Note: the PDK is modified. The flow below ran on ASAP7 with modified .lib files, in which the cells' delays, pin capacitances and power were randomly rescaled. The results are therefore not those of the original ASAP7. The other PDK files (.lef, .gds, wire RC) are unchanged.

$ cat src/rtl/id_stage.sv
// Decode stage: splits IF/ID, bypasses same-cycle WB writes, detects load-use hazards.
// Latency 1 cycle into ID/EX; id_stall is combinational and inserts exactly one bubble.
module id_stage #(
  parameter int DATA_W     = 32,
  parameter int REG_ADDR_W = 5
) (
  input  logic                  clk,
  input  logic                  rst_n,
  input  logic                  flush,
  input  logic                  if_valid,
  input  logic [31:0]           if_instr,
  input  logic [DATA_W-1:0]     if_pc,
  output logic                  id_stall,
  output logic [REG_ADDR_W-1:0] rf_rs,
  output logic [REG_ADDR_W-1:0] rf_rt,
  input  logic [DATA_W-1:0]     rf_rd1,
  input  logic [DATA_W-1:0]     rf_rd2,
  input  logic                  wb_reg_write,
  input  logic [REG_ADDR_W-1:0] wb_rd,
  input  logic [DATA_W-1:0]     wb_wd,
  output logic                  ex_valid,
  output logic [DATA_W-1:0]     ex_pc,
  output logic [DATA_W-1:0]     ex_op_a,
  output logic [DATA_W-1:0]     ex_op_b,
  output logic [DATA_W-1:0]     ex_imm,
  output logic [REG_ADDR_W-1:0] ex_dst,
  output logic [REG_ADDR_W-1:0] ex_rs,
  output logic [REG_ADDR_W-1:0] ex_rt,
  output logic                  ex_reg_write,
  output logic                  ex_mem_read,
  output logic                  ex_mem_write,
  output logic                  ex_branch,
  output logic                  ex_alu_src,
  output logic [2:0]            ex_alu_op,
  output logic                  ex_illegal
);

  localparam logic [5:0] OP_RTYPE = 6'b000000;
  localparam logic [5:0] OP_ADDI  = 6'b001000;
  localparam logic [5:0] OP_LW    = 6'b100011;
  localparam logic [5:0] OP_SW    = 6'b101011;
  localparam logic [5:0] OP_BEQ   = 6'b000100;

  localparam logic [2:0] ALU_ADD = 3'b000;
  localparam logic [2:0] ALU_SUB = 3'b001;
  localparam logic [2:0] ALU_AND = 3'b010;
  localparam logic [2:0] ALU_OR  = 3'b011;
  localparam logic [2:0] ALU_SLT = 3'b100;

  logic [5:0]            opcode;
  logic [5:0]            funct;
  logic [REG_ADDR_W-1:0] rd_field;
  logic [DATA_W-1:0]     imm_ext;
  logic [DATA_W-1:0]     op_a;
  logic [DATA_W-1:0]     op_b;

  logic [REG_ADDR_W-1:0] d_dst;
  logic                  d_reg_write;
  logic                  d_mem_read;
  logic                  d_mem_write;
  logic                  d_branch;
  logic                  d_alu_src;
  logic [2:0]            d_alu_op;
  logic                  d_illegal;
  logic                  reads_rt;
  logic                  hazard;
  logic                  capture;

  assign opcode   = if_instr[31:26];
  assign funct    = if_instr[5:0];
  assign rf_rs    = if_instr[25:21];
  assign rf_rt    = if_instr[20:16];
  assign rd_field = if_instr[15:11];
  assign imm_ext  = {{(DATA_W-16){if_instr[15]}}, if_instr[15:0]};

  always_comb begin
    d_dst       = '0;
    d_reg_write = 1'b0;
    d_mem_read  = 1'b0;
    d_mem_write = 1'b0;
    d_branch    = 1'b0;
    d_alu_src   = 1'b0;
    d_alu_op    = ALU_ADD;
    d_illegal   = 1'b0;
    reads_rt    = 1'b0;
    case (opcode)
      OP_RTYPE: begin
        reads_rt    = 1'b1;
        d_dst       = rd_field;
        d_reg_write = 1'b1;
        case (funct)
          6'b100000: d_alu_op = ALU_ADD;
          6'b100010: d_alu_op = ALU_SUB;
          6'b100100: d_alu_op = ALU_AND;
          6'b100101: d_alu_op = ALU_OR;
          6'b101010: d_alu_op = ALU_SLT;
          default: begin
            d_illegal   = 1'b1;
            d_dst       = '0;
            d_reg_write = 1'b0;
          end
        endcase
      end
      OP_ADDI: begin
        d_dst       = rf_rt;
        d_reg_write = 1'b1;
        d_alu_src   = 1'b1;
      end
      OP_LW: begin
        d_dst       = rf_rt;
        d_reg_write = 1'b1;
        d_mem_read  = 1'b1;
        d_alu_src   = 1'b1;
      end
      OP_SW: begin
        reads_rt    = 1'b1;
        d_mem_write = 1'b1;
        d_alu_src   = 1'b1;
      end
      OP_BEQ: begin
        reads_rt = 1'b1;
        d_branch = 1'b1;
        d_alu_op = ALU_SUB;
      end
      default: d_illegal = 1'b1;
    endcase
    // Writes to r0 are discarded, so never advertise them downstream.
    if (d_dst == '0) d_reg_write = 1'b0;
  end

  always_comb begin
    if (rf_rs == '0)                                op_a = '0;
    else if (wb_reg_write && wb_rd == rf_rs)        op_a = wb_wd;
    else                                            op_a = rf_rd1;
    if (rf_rt == '0)                                op_b = '0;
    else if (wb_reg_write && wb_rd == rf_rt)        op_b = wb_wd;
    else                                            op_b = rf_rd2;
  end

  assign hazard   = ex_valid && ex_mem_read && (ex_dst != '0) &&
                    ((ex_dst == rf_rs) || ((ex_dst == rf_rt) && reads_rt));
  assign id_stall = if_valid && hazard && !flush;
  assign capture  = if_valid && !flush && !id_stall;

  // Data fields load unconditionally; only ex_valid and the controls must be bubble-clean.
  always_ff @(posedge clk or negedge rst_n) begin
    if (!rst_n) begin
      ex_valid     <= 1'b0;
      ex_pc        <= '0;
      ex_op_a      <= '0;
      ex_op_b      <= '0;
      ex_imm       <= '0;
      ex_dst       <= '0;
      ex_rs        <= '0;
      ex_rt        <= '0;
      ex_reg_write <= 1'b0;
      ex_mem_read  <= 1'b0;
      ex_mem_write <= 1'b0;
      ex_branch    <= 1'b0;
      ex_alu_src   <= 1'b0;
      ex_alu_op    <= '0;
      ex_illegal   <= 1'b0;
    end else begin
      ex_pc    <= if_pc;
      ex_op_a  <= op_a;
      ex_op_b  <= op_b;
      ex_imm   <= imm_ext;
      ex_rs    <= rf_rs;
      ex_rt    <= rf_rt;
      ex_valid <= capture;
      if (capture) begin
        ex_dst       <= d_dst;
        ex_reg_write <= d_reg_write;
        ex_mem_read  <= d_mem_read;
        ex_mem_write <= d_mem_write;
        ex_branch    <= d_branch;
        ex_alu_src   <= d_alu_src;
        ex_alu_op    <= d_alu_op;
        ex_illegal   <= d_illegal;
      end else begin
        ex_dst       <= '0;
        ex_reg_write <= 1'b0;
        ex_mem_read  <= 1'b0;
        ex_mem_write <= 1'b0;
        ex_branch    <= 1'b0;
        ex_alu_src   <= 1'b0;
        ex_alu_op    <= '0;
        ex_illegal   <= 1'b0;
      end
    end
  end

endmodule

$ cat config.mk
export PLATFORM = asap7
export DESIGN_NAME = id_stage
export DESIGN_NICKNAME = d
export VERILOG_FILES = /design/src/rtl/id_stage.sv
export SDC_FILE = /design/constraint.sdc
export NUM_CORES = 1
export LEC_CHECK = 0
export BUFFER_PORTS_ARGS = -buffer_cell BUFx2_ASAP7_75t_R
export CAP_MARGIN = 20
export CORE_ASPECT_RATIO = 1.75
export CORE_MARGIN = 1
export CORE_UTILIZATION = 40
export CORNER = TC
export DETAILED_ROUTE_END_ITERATION = 10
export PLACE_DENSITY = 0.7
export REMOVE_ABC_BUFFERS = 1
export SLEW_MARGIN = 20
export SYNTH_ARGS = -nofsm -noshare
export SYNTH_HDL_FRONTEND = slang
export SYNTH_SLANG_ARGS = --single-unit
export TC_NLDM_LIB_FILES = /design/modified/asap7sc7p5t_AO_RVT_TT_nldm_211120.lib /design/modified/asap7sc7p5t_INVBUF_RVT_TT_nldm_220122.lib /design/modified/asap7sc7p5t_OA_RVT_TT_nldm_211120.lib /design/modified/asap7sc7p5t_SIMPLE_RVT_TT_nldm_211120.lib /design/modified/asap7sc7p5t_SEQ_RVT_TT_nldm_220123.lib
export TNS_END_PERCENT = 1
$ cat constraint.sdc
# times in ps, capacitances in fF
create_clock -name clk -period 850 [get_ports clk]
set_input_delay 42.5 -clock clk [delete_from_list [all_inputs] [get_ports clk]]
set_output_delay 42.5 -clock clk [all_outputs]
set_load 1 [all_outputs]
$ cat asap7_excerpts/config.mk
# Some lines of asap7/config.mk
# The design's config.mk overrides what is set with ?=.
export DONT_USE_CELLS          = *x1p*_ASAP7* *xp*_ASAP7*
export DONT_USE_CELLS          += SDF* ICG*
export IO_PLACER_H             ?= M4
export IO_PLACER_V             ?= M5
export PLACE_DENSITY ?= 0.60
export MIN_ROUTING_LAYER       ?= M2
export MIN_CLK_ROUTING_LAYER   ?= M4
export MAX_ROUTING_LAYER       ?= M7
$ cat asap7_excerpts/tech.lef
# Some lines of asap7/lef/asap7_tech_1x_201209.lef
LAYER M1
  TYPE ROUTING ;
  DIRECTION VERTICAL ;
  PITCH 0.036 ;
  WIDTH 0.018 ;
END M1
LAYER M2
  TYPE ROUTING ;
  DIRECTION HORIZONTAL ;
  WIDTH 0.018 ;
  PITCH 0.045 0.036 ;
END M2
LAYER M3
  TYPE ROUTING ;
  DIRECTION VERTICAL ;
  PITCH 0.036 ;
  WIDTH 0.018 ;
END M3
LAYER M4
  TYPE ROUTING ;
  DIRECTION HORIZONTAL ;
  PITCH 0.048 ;
  WIDTH 0.024 ;
END M4
LAYER M5
  TYPE ROUTING ;
  DIRECTION VERTICAL ;
  PITCH 0.048 ;
  WIDTH 0.024 ;
END M5
LAYER M6
  TYPE ROUTING ;
  DIRECTION HORIZONTAL ;
  PITCH 0.064 ;
  WIDTH 0.032 ;
END M6
LAYER M7
  TYPE ROUTING ;
  DIRECTION VERTICAL ;
  PITCH 0.064 ;
  WIDTH 0.032 ;
  TYPE ROUTING ;
  DIRECTION VERTICAL ;
END M7
# Some lines of asap7/lef/asap7sc7p5t_28_R_1x_220121a.lef
SITE asap7sc7p5t
  CLASS CORE ;
  SIZE 0.054 BY 0.270 ;
END asap7sc7p5t
$ cat asap7_excerpts/setRC.tcl
# Some lines of asap7/setRC.tcl
# kohm/um and fF/um, for estimates until the routed wires are extracted.
set_layer_rc -layer M2 -resistance 4.62311E-02 -capacitance 1.84542E-01
set_layer_rc -layer M3 -resistance 3.63251E-02 -capacitance 1.53955E-01
set_layer_rc -layer M4 -resistance 2.03083E-02 -capacitance 1.89434E-01
set_layer_rc -layer M5 -resistance 1.93005E-02 -capacitance 1.71593E-01
set_layer_rc -layer M6 -resistance 1.18619E-02 -capacitance 1.76146E-01
set_layer_rc -layer M7 -resistance 1.25311E-02 -capacitance 1.47030E-01
set_wire_rc -signal -resistance 3.23151E-02 -capacitance 1.73323E-01
set_wire_rc -clock -resistance 5.13971E-02 -capacitance 1.44549E-01
$ cat asap7_excerpts/modified/cells.lib
/* modified .lib (not the original values) */
/* An excerpt, not the whole library; the values are the modified ones that the flow read. Cells:
   for some kinds of gate, the type with the most total area after synthesis. It also covers part of
   the worst setup path after layout. Delay tables are given for some arcs of that path, cut to the
   rows and columns near its slews and loads. Where several tables fit an arc's edges, the slowest
   sets its delay; tables that set no delay on this path are left out. Further tables are examples,
   with their first few index points only. Units and nominal conditions, the same in each file, are
   given once. Everything else is left out. */
/* /design/modified/asap7sc7p5t_AO_RVT_TT_nldm_211120.lib (modified) */
library (asap7sc7p5t_AO_RVT_TT_nldm_211120) {
  delay_model : table_lookup;
  capacitive_load_unit (1,ff);
  leakage_power_unit : "1pW";
  time_unit : "1ps";
  voltage_unit : "1V";
  nom_voltage : 0.7;
  lu_table_template (delay_template_7x7_x1) {
    variable_1 : input_net_transition;
    variable_2 : total_output_net_capacitance;
  }
  cell (AO32x1_ASAP7_75t_R) {
    area : 0.11664;
    leakage_power () {
      value : 235.517;
    }
    pin (Y) {
      direction : output;
      function : "(A1 * A2 * A3) + (B1 * B2)";
      timing () {
        related_pin : "A1";
        timing_sense : positive_unate;
        timing_type : combinational;
        cell_rise (delay_template_7x7_x1) {
          index_1 ("5, 10");
          index_2 ("0.72, 1.44, 2.88");
          values ( \
            "23.466, 27.358, 34.1769", \
            "24.8374, 28.7863, 35.6027" \
          );
        }
      }
    }
    pin (A1) {
      direction : input;
      capacitance : 0.668191;
      rise_capacitance : 0.66302;
      fall_capacitance : 0.668191;
    }
    pin (A2) {
      direction : input;
      capacitance : 0.55444;
      rise_capacitance : 0.55444;
      fall_capacitance : 0.549532;
    }
    pin (A3) {
      direction : input;
      capacitance : 0.618885;
      rise_capacitance : 0.618885;
      fall_capacitance : 0.613198;
    }
    pin (B1) {
      direction : input;
      capacitance : 0.589258;
      rise_capacitance : 0.589258;
      fall_capacitance : 0.589239;
    }
    pin (B2) {
      direction : input;
      capacitance : 0.533507;
      rise_capacitance : 0.533507;
      fall_capacitance : 0.52598;
    }
  }
}
/* /design/modified/asap7sc7p5t_INVBUF_RVT_TT_nldm_220122.lib (modified) */
library (asap7sc7p5t_INVBUF_RVT_TT_nldm_211120) {
  lu_table_template (delay_template_7x7_x1) {
    variable_1 : input_net_transition;
    variable_2 : total_output_net_capacitance;
  }
  cell (BUFx2_ASAP7_75t_R) {
    area : 0.0729;
    leakage_power () {
      value : 312.416;
    }
    pin (Y) {
      direction : output;
      function : "A";
      timing () {
        related_pin : "A";
        timing_sense : positive_unate;
        timing_type : combinational;
        cell_rise (delay_template_7x7_x1) {
          index_1 ("10, 20");
          index_2 ("1.44, 2.88");
          values ( \
            "27.6498, 32.446", \
            "32.4232, 37.2519" \
          );
        }
      }
    }
    pin (A) {
      direction : input;
      capacitance : 0.683877;
      rise_capacitance : 0.683877;
      fall_capacitance : 0.683814;
    }
  }
  cell (INVx1_ASAP7_75t_R) {
    area : 0.04374;
    leakage_power () {
      value : 91.0627;
    }
    pin (Y) {
      direction : output;
      function : "!A";
      timing () {
        related_pin : "A";
        timing_sense : negative_unate;
        timing_type : combinational;
        cell_rise (delay_template_7x7_x1) {
          index_1 ("5, 10");
          index_2 ("0.72, 1.44, 2.88");
          values ( \
            "10.0844, 14.3682, 22.7402", \
            "12.7011, 16.9592, 25.2768" \
          );
        }
      }
    }
    pin (A) {
      direction : input;
      capacitance : 0.793508;
      rise_capacitance : 0.793508;
      fall_capacitance : 0.793148;
    }
  }
}
/* /design/modified/asap7sc7p5t_OA_RVT_TT_nldm_211120.lib (modified) */
library (asap7sc7p5t_OA_RVT_TT_nldm_211120) {
  lu_table_template (delay_template_7x7_x1) {
    variable_1 : input_net_transition;
    variable_2 : total_output_net_capacitance;
  }
  power_lut_template (power_template_7x7_x1) {
    variable_1 : input_transition_time;
    variable_2 : total_output_net_capacitance;
  }
  cell (OA21x2_ASAP7_75t_R) {
    area : 0.10206;
    leakage_power () {
      value : 259.62;
    }
    pin (Y) {
      direction : output;
      function : "(A1 * B) + (A2 * B)";
      internal_power () {
        related_pin : "B";
        when : "(!A1 * A2)";
        rise_power (power_template_7x7_x1) {
          index_1 ("5, 10");
          index_2 ("1.44, 2.88");
          values ( \
            "0.147604, 0.154736", \
            "0.144457, 0.151375" \
          );
        }
      }
    }
    pin (A1) {
      direction : input;
      capacitance : 0.532497;
      rise_capacitance : 0.525259;
      fall_capacitance : 0.532497;
    }
    pin (A2) {
      direction : input;
      capacitance : 0.561495;
      rise_capacitance : 0.560567;
      fall_capacitance : 0.561495;
    }
    pin (B) {
      direction : input;
      capacitance : 0.549748;
      rise_capacitance : 0.549748;
      fall_capacitance : 0.542507;
    }
  }
  cell (OA22x2_ASAP7_75t_R) {
    area : 0.1458;
    pin (Y) {
      direction : output;
      function : "(A1 * B1) + (A1 * B2) + (A2 * B1) + (A2 * B2)";
      timing () {
        related_pin : "A2";
        timing_sense : positive_unate;
        timing_type : combinational;
        when : "(!A1 * B1 * !B2)";
        cell_fall (delay_template_7x7_x1) {
          index_1 ("5, 10, 20");
          index_2 ("1.44, 2.88, 5.76");
          values ( \
            "26.9292, 30.9065, 37.3795", \
            "28.3732, 32.3502, 38.8245", \
            "31.8548, 35.8193, 42.3212" \
          );
        }
      }
    }
    pin (A1) {
      direction : input;
      capacitance : 0.525346;
      rise_capacitance : 0.518954;
      fall_capacitance : 0.525346;
    }
    pin (A2) {
      direction : input;
      capacitance : 0.562428;
      rise_capacitance : 0.562428;
      fall_capacitance : 0.561866;
    }
    pin (B1) {
      direction : input;
      capacitance : 0.480146;
      rise_capacitance : 0.480069;
      fall_capacitance : 0.480146;
    }
    pin (B2) {
      direction : input;
      capacitance : 0.532473;
      rise_capacitance : 0.532473;
      fall_capacitance : 0.525947;
    }
  }
}
/* /design/modified/asap7sc7p5t_SIMPLE_RVT_TT_nldm_211120.lib (modified) */
library (asap7sc7p5t_SIMPLE_RVT_TT_nldm_211120) {
  lu_table_template (delay_template_7x7_x1) {
    variable_1 : input_net_transition;
    variable_2 : total_output_net_capacitance;
  }
  power_lut_template (power_template_7x7_x1) {
    variable_1 : input_transition_time;
    variable_2 : total_output_net_capacitance;
  }
  cell (AND2x2_ASAP7_75t_R) {
    area : 0.08748;
    leakage_power () {
      value : 233.666;
    }
    pin (Y) {
      direction : output;
      function : "(A * B)";
      timing () {
        related_pin : "B";
        timing_sense : positive_unate;
        timing_type : combinational;
        cell_fall (delay_template_7x7_x1) {
          index_1 ("20, 40, 80");
          index_2 ("1.44, 2.88");
          values ( \
            "39.4834, 44.4915", \
            "49.9488, 55.1307", \
            "64.6892, 70.2097" \
          );
        }
      }
      internal_power () {
        related_pin : "B";
        rise_power (power_template_7x7_x1) {
          index_1 ("5, 10, 20");
          index_2 ("1.44, 2.88, 5.76");
          values ( \
            "0.150583, 0.157401, 0.164381", \
            "0.147675, 0.154417, 0.161558", \
            "0.142436, 0.146349, 0.152576" \
          );
        }
      }
    }
    pin (A) {
      direction : input;
      capacitance : 0.555825;
      rise_capacitance : 0.555825;
      fall_capacitance : 0.540618;
    }
    pin (B) {
      direction : input;
      capacitance : 0.60527;
      rise_capacitance : 0.604929;
      fall_capacitance : 0.60527;
    }
  }
  cell (NAND2x1_ASAP7_75t_R) {
    area : 0.08748;
    leakage_power () {
      value : 147.802;
    }
    pin (Y) {
      direction : output;
      function : "(!A) + (!B)";
      timing () {
        related_pin : "A";
        timing_sense : negative_unate;
        timing_type : combinational;
        cell_rise (delay_template_7x7_x1) {
          index_1 ("5, 10, 20");
          index_2 ("0.72, 1.44, 2.88");
          values ( \
            "10.3771, 13.3413, 19.1228", \
            "12.0925, 15.154, 20.9162", \
            "15.7507, 18.7545, 24.5881" \
          );
        }
      }
    }
    pin (A) {
      direction : input;
      capacitance : 1.24763;
      rise_capacitance : 1.24763;
      fall_capacitance : 1.202;
    }
    pin (B) {
      direction : input;
      capacitance : 1.24782;
      rise_capacitance : 1.24594;
      fall_capacitance : 1.24782;
    }
  }
  cell (NOR2x1_ASAP7_75t_R) {
    area : 0.08748;
    leakage_power () {
      value : 144.431;
    }
    pin (Y) {
      direction : output;
      function : "(!A * !B)";
      timing () {
        related_pin : "B";
        timing_sense : negative_unate;
        timing_type : combinational;
        cell_rise (delay_template_7x7_x1) {
          index_1 ("10, 20");
          index_2 ("0.72, 1.44");
          values ( \
            "12.9189, 16.9301", \
            "16.3296, 21.0475" \
          );
        }
      }
    }
    pin (A) {
      direction : input;
      capacitance : 1.01137;
      rise_capacitance : 0.97338;
      fall_capacitance : 1.01137;
    }
    pin (B) {
      direction : input;
      capacitance : 1.02735;
      rise_capacitance : 1.02735;
      fall_capacitance : 1.02486;
    }
  }
  cell (OR4x1_ASAP7_75t_R) {
    area : 0.10206;
    leakage_power () {
      value : 127.022;
    }
    pin (Y) {
      direction : output;
      function : "(A) + (B) + (C) + (D)";
      timing () {
        related_pin : "C";
        timing_sense : positive_unate;
        timing_type : combinational;
        cell_fall (delay_template_7x7_x1) {
          index_1 ("10, 20");
          index_2 ("0.72, 1.44");
          values ( \
            "36.2817, 40.2709", \
            "38.2628, 42.267" \
          );
        }
      }
    }
    pin (A) {
      direction : input;
      capacitance : 0.840607;
      rise_capacitance : 0.840607;
      fall_capacitance : 0.835422;
    }
    pin (B) {
      direction : input;
      capacitance : 0.778116;
      rise_capacitance : 0.762914;
      fall_capacitance : 0.778116;
    }
    pin (C) {
      direction : input;
      capacitance : 0.772366;
      rise_capacitance : 0.757211;
      fall_capacitance : 0.772366;
    }
    pin (D) {
      direction : input;
      capacitance : 0.799797;
      rise_capacitance : 0.782257;
      fall_capacitance : 0.799797;
    }
  }
  cell (TIEHIx1_ASAP7_75t_R) {
    area : 0.04374;
    leakage_power () {
      value : 1.2188;
    }
    pin (H) {
      direction : output;
      function : "1";
    }
  }
  cell (XNOR2x2_ASAP7_75t_R) {
    area : 0.16038;
    leakage_power () {
      value : 416.305;
    }
    pin (Y) {
      direction : output;
      function : "(A * B) + (!A * !B)";
      timing () {
        related_pin : "A";
        timing_sense : positive_unate;
        timing_type : combinational;
        when : "B";
        cell_rise (delay_template_7x7_x1) {
          index_1 ("5, 10");
          index_2 ("1.44, 2.88");
          values ( \
            "21.8972, 25.5927", \
            "23.0518, 26.7467" \
          );
        }
      }
    }
    pin (A) {
      direction : input;
      capacitance : 1.42008;
      rise_capacitance : 1.41385;
      fall_capacitance : 1.42008;
    }
    pin (B) {
      direction : input;
      capacitance : 1.37291;
      rise_capacitance : 1.37291;
      fall_capacitance : 1.22022;
    }
  }
}
/* /design/modified/asap7sc7p5t_SEQ_RVT_TT_nldm_220123.lib (modified) */
library (asap7sc7p5t_SEQ_RVT_TT_nldm_220123) {
  lu_table_template (delay_template_7x7) {
    variable_1 : input_net_transition;
    variable_2 : total_output_net_capacitance;
  }
  power_lut_template (passive_power_template_7x1) {
    variable_1 : input_transition_time;
  }
  cell (DFFASRHQNx1_ASAP7_75t_R) {
    area : 0.37908;
    leakage_power () {
      value : 435.718;
    }
    pin (QN) {
      direction : output;
      function : "IQN";
      timing () {
        related_pin : "CLK";
        timing_sense : non_unate;
        timing_type : rising_edge;
        cell_fall (delay_template_7x7) {
          index_1 ("20, 40");
          index_2 ("2.88, 5.76, 11.52");
          values ( \
            "94.7211, 112.316, 140.64", \
            "102.146, 119.746, 148.09" \
          );
        }
      }
    }
    pin (CLK) {
      direction : input;
      capacitance : 0.638801;
      rise_capacitance : 0.638801;
      fall_capacitance : 0.636312;
      internal_power () {
        when : "(!D * !RESETN * !SETN * !QN)";
        rise_power (passive_power_template_7x1) {
          index_1 ("5, 10");
          values ( \
            "0.232302, 0.229774" \
          );
        }
      }
    }
    pin (D) {
      direction : input;
      capacitance : 0.775117;
      rise_capacitance : 0.775117;
      fall_capacitance : 0.771082;
    }
    pin (RESETN) {
      direction : input;
      capacitance : 1.02091;
      rise_capacitance : 1.02091;
      fall_capacitance : 1.01751;
    }
    pin (SETN) {
      direction : input;
      capacitance : 1.48964;
      rise_capacitance : 1.48659;
      fall_capacitance : 1.48964;
    }
    ff (IQN,IQNN) {
      clear : "!SETN";
      clocked_on : "CLK";
      next_state : "!D";
      preset : "!RESETN";
    }
  }
}
Results with the modified .lib:
== The excerpt's cells in the synthesized netlist ==
Instances and area
  DFFASRHQNx1: number 137, area 51.934 um^2
  AND2x2: number 130, area 11.372 um^2
  OA21x2: number 67, area 6.838 um^2
  INVx1: number 147, area 6.430 um^2
  BUFx2: number 45, area 3.280 um^2
  XNOR2x2: number 10, area 1.604 um^2
  AO32x1: number 7, area 0.816 um^2
  NOR2x1: number 7, area 0.612 um^2
  OR4x1: number 5, area 0.510 um^2
  NAND2x1: number 3, area 0.262 um^2
  OA22x2: number 1, area 0.146 um^2
  TIEHIx1: number 1, area 0.044 um^2
  other types (18): number 47, area 6.138 um^2
  all cells: number 607, area 89.988 um^2

== Slew, load and delay along the final worst setup path ==
Loads are pin plus wire capacitance. Wire resistance can move a delay away from a plain table lookup.
Start of the path
  path type: reg2out
  launch clock arrival: 144.1 ps
Arcs
  DFFASRHQNx1: pins CLK -> QN, transitions rise -> fall, input wire delay 0.0 ps, input slew 26.1 ps, load 5.17 fF, cell delay 110.7 ps, output arrival 254.9 ps
  AND2x2: pins B -> Y, transitions fall -> fall, input wire delay 0.3 ps, input slew 72.0 ps, load 0.91 fF, cell delay 59.7 ps, output arrival 314.9 ps
  OR4x1: pins C -> Y, transitions fall -> fall, input wire delay 0.1 ps, input slew 17.0 ps, load 0.65 fF, cell delay 37.2 ps, output arrival 352.2 ps
  OA22x2: pins A2 -> Y, transitions fall -> fall, input wire delay 0.1 ps, input slew 13.1 ps, load 2.14 fF, cell delay 31.3 ps, output arrival 383.6 ps
  NOR2x1: pins B -> Y, transitions fall -> rise, input wire delay 0.3 ps, input slew 16.0 ps, load 0.87 fF, cell delay 15.8 ps, output arrival 399.7 ps
  BUFx2: pins A -> Y, transitions rise -> rise, input wire delay 0.1 ps, input slew 18.7 ps, load 1.16 fF, cell delay 30.8 ps, output arrival 430.6 ps
End of the path
  arrival time: 430.7 ps
  data required time: 807.5 ps
  setup slack: 376.8 ps

Results with the modified .lib:
==> results.md <==
* Crit Path Category: flop to output port
* CP peak stage delay at 111 ps
* First-pass GRT wire length at 4060 um
* Final std cells w/o fill at 1,724
* Commonest non-fill, non-tap cell in the layout: BUFx2
* DRC viols at 0
* WL/cell at 1.97 um
* DIE WIDTH at 13.3 um
* Hold WS at 7.77 ps
* IO Port Bufs at 333
* Cell taking the most area after synthesis: DFFASRHQNx1
* Area delta synth->final at 82.3%
* Peak fanout along the critical path at 5
* Setup Fix Bufs, Post-CTS at 0
* Buf+Inv Stages, Crit Path at 1
* Final Cell Area at 164 um2
* Full die area at 291 um2
* Startpoint Class: flop
* Drt via density at 5.59
* Worst-skew pair later-pin latency at 145 ps
* Gr usage total at 0.113
* Worst Path Required at 808 ps
* Routability cong. at 0.573
* Tmin final at 473 ps
* Share of cells above drive strength 1 at 0.705
* Yosys reg bits at 137
* Area contributors post-synth: DFFASRHQNx1, AND2x2, OA21x2
* Total power per unit cell area at 2630 mW/mm2
* Vias in the first global route at 7,983
* Leak at 246 nW
* Starting density of the core at 0.405
* Post-Syn Area at 90.0 um2
* Core box area at 222 um2
* CTS tree: done
* Clock-pin slew on the worst setup and hold paths at 28 ps
* Post-Syn Instances at 607
* Post-layout nets at 1,735
* Grt ovf at 0
* Worst-path cell chain: AND2x2 -> OR4x1 -> OA22x2 -> NOR2x1 -> BUFx2
* DP HPWL at 1840 um
* Setup TNS at 0 ps
* Crit share post-route at 0.557
* Yosys top cell area share at 0.577
* Worst min path class: input port to flop
* Placed Instance Area at 122 um2
* Antenna Nets Post-Route at 0
* Via count at 9,645
* Slowest CP cell: DFFASRHQNx1
* Achievable Freq at 2.11 GHz
* Rel. slew slack at 0.140
* Seq/Total Area, Yosys at 0.577
* CP top delay family: simple AND/OR/NAND/NOR gates
* # diodes at 0
* Final hold violations at 0
* Syn Area/Cell at 0.148 um2
* Clock Skew at 8.70 ps
* Dpl cells at 1,181
* Setup violations, final at 0
* Crit end category: output port
* Yosys warns at 1
* Clock buffer depth at 2
* Maxcap violations at 0
* Synth cell types at 30
* H-Tree Depth at 4
* DR pass1 iterations at 4
* Root buffer selected by CTS: BUFx4
* Worst slew pin tran at 275 ps
* Largest net degree at the start of global routing at 70
* FF-to-FF setup slack at 421 ps
* Status: finished clean
* Max IR drop VDD at 2860 uV
* Die height at 21.8 um
* I/O Pins at 334
* CTS sink cnt at 137
* DRT iter0 DRCs at 123
* Critical Path AT at 431 ps
* # rows at 73
* Commonest cells after routing, fill and taps aside: BUFx2, INVx1, DFFASRHQNx1, TIEHIx1, AND2x2
* Num CTS Buffers at 17
* Unrepaired setup endpoints after global routing: no
* Count of pins over their slew limit at 0
* Total Wirelength at 3390 um
==> tightest hold or removal path: stages <==
cell and delay, ps:
BUFx2 22, BUFx2 27, BUFx2 28, BUFx2 27
BUFx2 29
==> cell type report <==
| cell class | count | area (um2) |
|---|---|---|
| Inverter | 147 | 6.43 |
| Tie cell | 137 | 5.99 |
| Clock buffer | 22 | 4.14 |
| Tap cell | 146 | 4.26 |
| Fill cell | 867 | 58.4 |
| Multi-Input combinational cell | 275 | 27.9 |
| Sequential cell | 137 | 51.9 |
| Clock inverter | 10 | 0.831 |
| Timing Repair Buffer | 850 | 62.6 |
==> metrics by stage <==
step                worst slack [ps]  utilization  power (mW)
floorplan                        470            -       0.174
global placement                 396        0.545       0.210
detailed placement               396        0.547       0.210
CTS                              371        0.650       0.407
global route                     358        0.737       0.443
finish                           377        0.737       0.432
==> Yosys cell counts <==
library cell,number
INVx1,147
DFFASRHQNx1,137
AND2x2,130
OA21x2,67
BUFx2,45
XNOR2x2,10
AND2x4,8
AO32x1,7
NOR2x1,7
OR4x1,5
XOR2x2,5
AND3x1,4
OR5x1,4
AND5x1,3
NAND2x1,3
OA211x2,3
OR2x2,3
OR3x1,3
AND4x2,2
AO221x1,2
NOR3x1,2
OAI22x1,2
AO21x1,1
BUFx12f,1
BUFx6f,1
NAND3x1,1
OA22x2,1
OA31x2,1
OAI21x1,1
TIEHIx1,1
==> layer usage <==
metal | part of all wire | vias to the layer above | GRT usage | wire [um]
M1 | - | 3571 | - | -
M2 | 0.26 | 4957 | 0.187 | 896
M3 | 0.54 | 921 | 0.245 | 1820
M4 | 0.14 | 196 | 0.0630 | 477
M5 | 0.058 | 0 | 0.0567 | 196
M6 | 0 | 0 | 0 | 0
M7 | 0 | - | 0 | 0
==> worst paths after layout <==
check | to | start | cells after the start
max | id_stall | ex_dst[4]$_DFF_PN0_ | 5
min | ex_pc[7]$_DFF_PN0_ | if_pc[7] | 5
max reg2reg | ex_mem_write$_DFF_PN0_ | ex_dst[4]$_DFF_PN0_ | 5
min reg2reg | ex_reg_write$_DFF_PN0_ | ex_mem_read$_DFF_PN0_ | 3
max in group asynchronous | ex_op_b[15]$_DFF_PN0_ | rst_n | 5
min in group asynchronous | ex_pc[13]$_DFF_PN0_ | rst_n | 5
==> logic make-up after synthesis <==
kind of cell | share of synthesized area
AOI/OAI and AO/OA | 0.102
buffers and inverters | 0.112
and+or+nand+nor | 0.181
xor gates and xnor gates | 0.0267
DFF | 0.577
other | 0.000486
==> flip-flops by register name, summed over array words and instances, names as in the netlist <==
signal / count
ex_mem_write: 1
ex_illegal: 1
ex_op_b: 32
ex_alu_src: 1
ex_branch: 1
ex_rs: 5
ex_reg_write: 1
ex_op_a: 32
ex_rt: 5
ex_imm: 16
ex_alu_op: 3
ex_mem_read: 1
ex_dst: 5
ex_pc: 32
ex_valid: 1
==> report_power, final <==
part / switching [mW] / internal [mW]
Combinational: 0.0544 / 0.0526
Sequential: 0.00460 / 0.135
Clock: 0.103 / 0.0812
==> what timing repair did <==
item	in CTS	in global routing
hold buffers	245	264
endpoints found under the hold margin	206	129
endpoints found under the setup margin	0	0
Note: power is estimated with default switching activity, not from simulation.
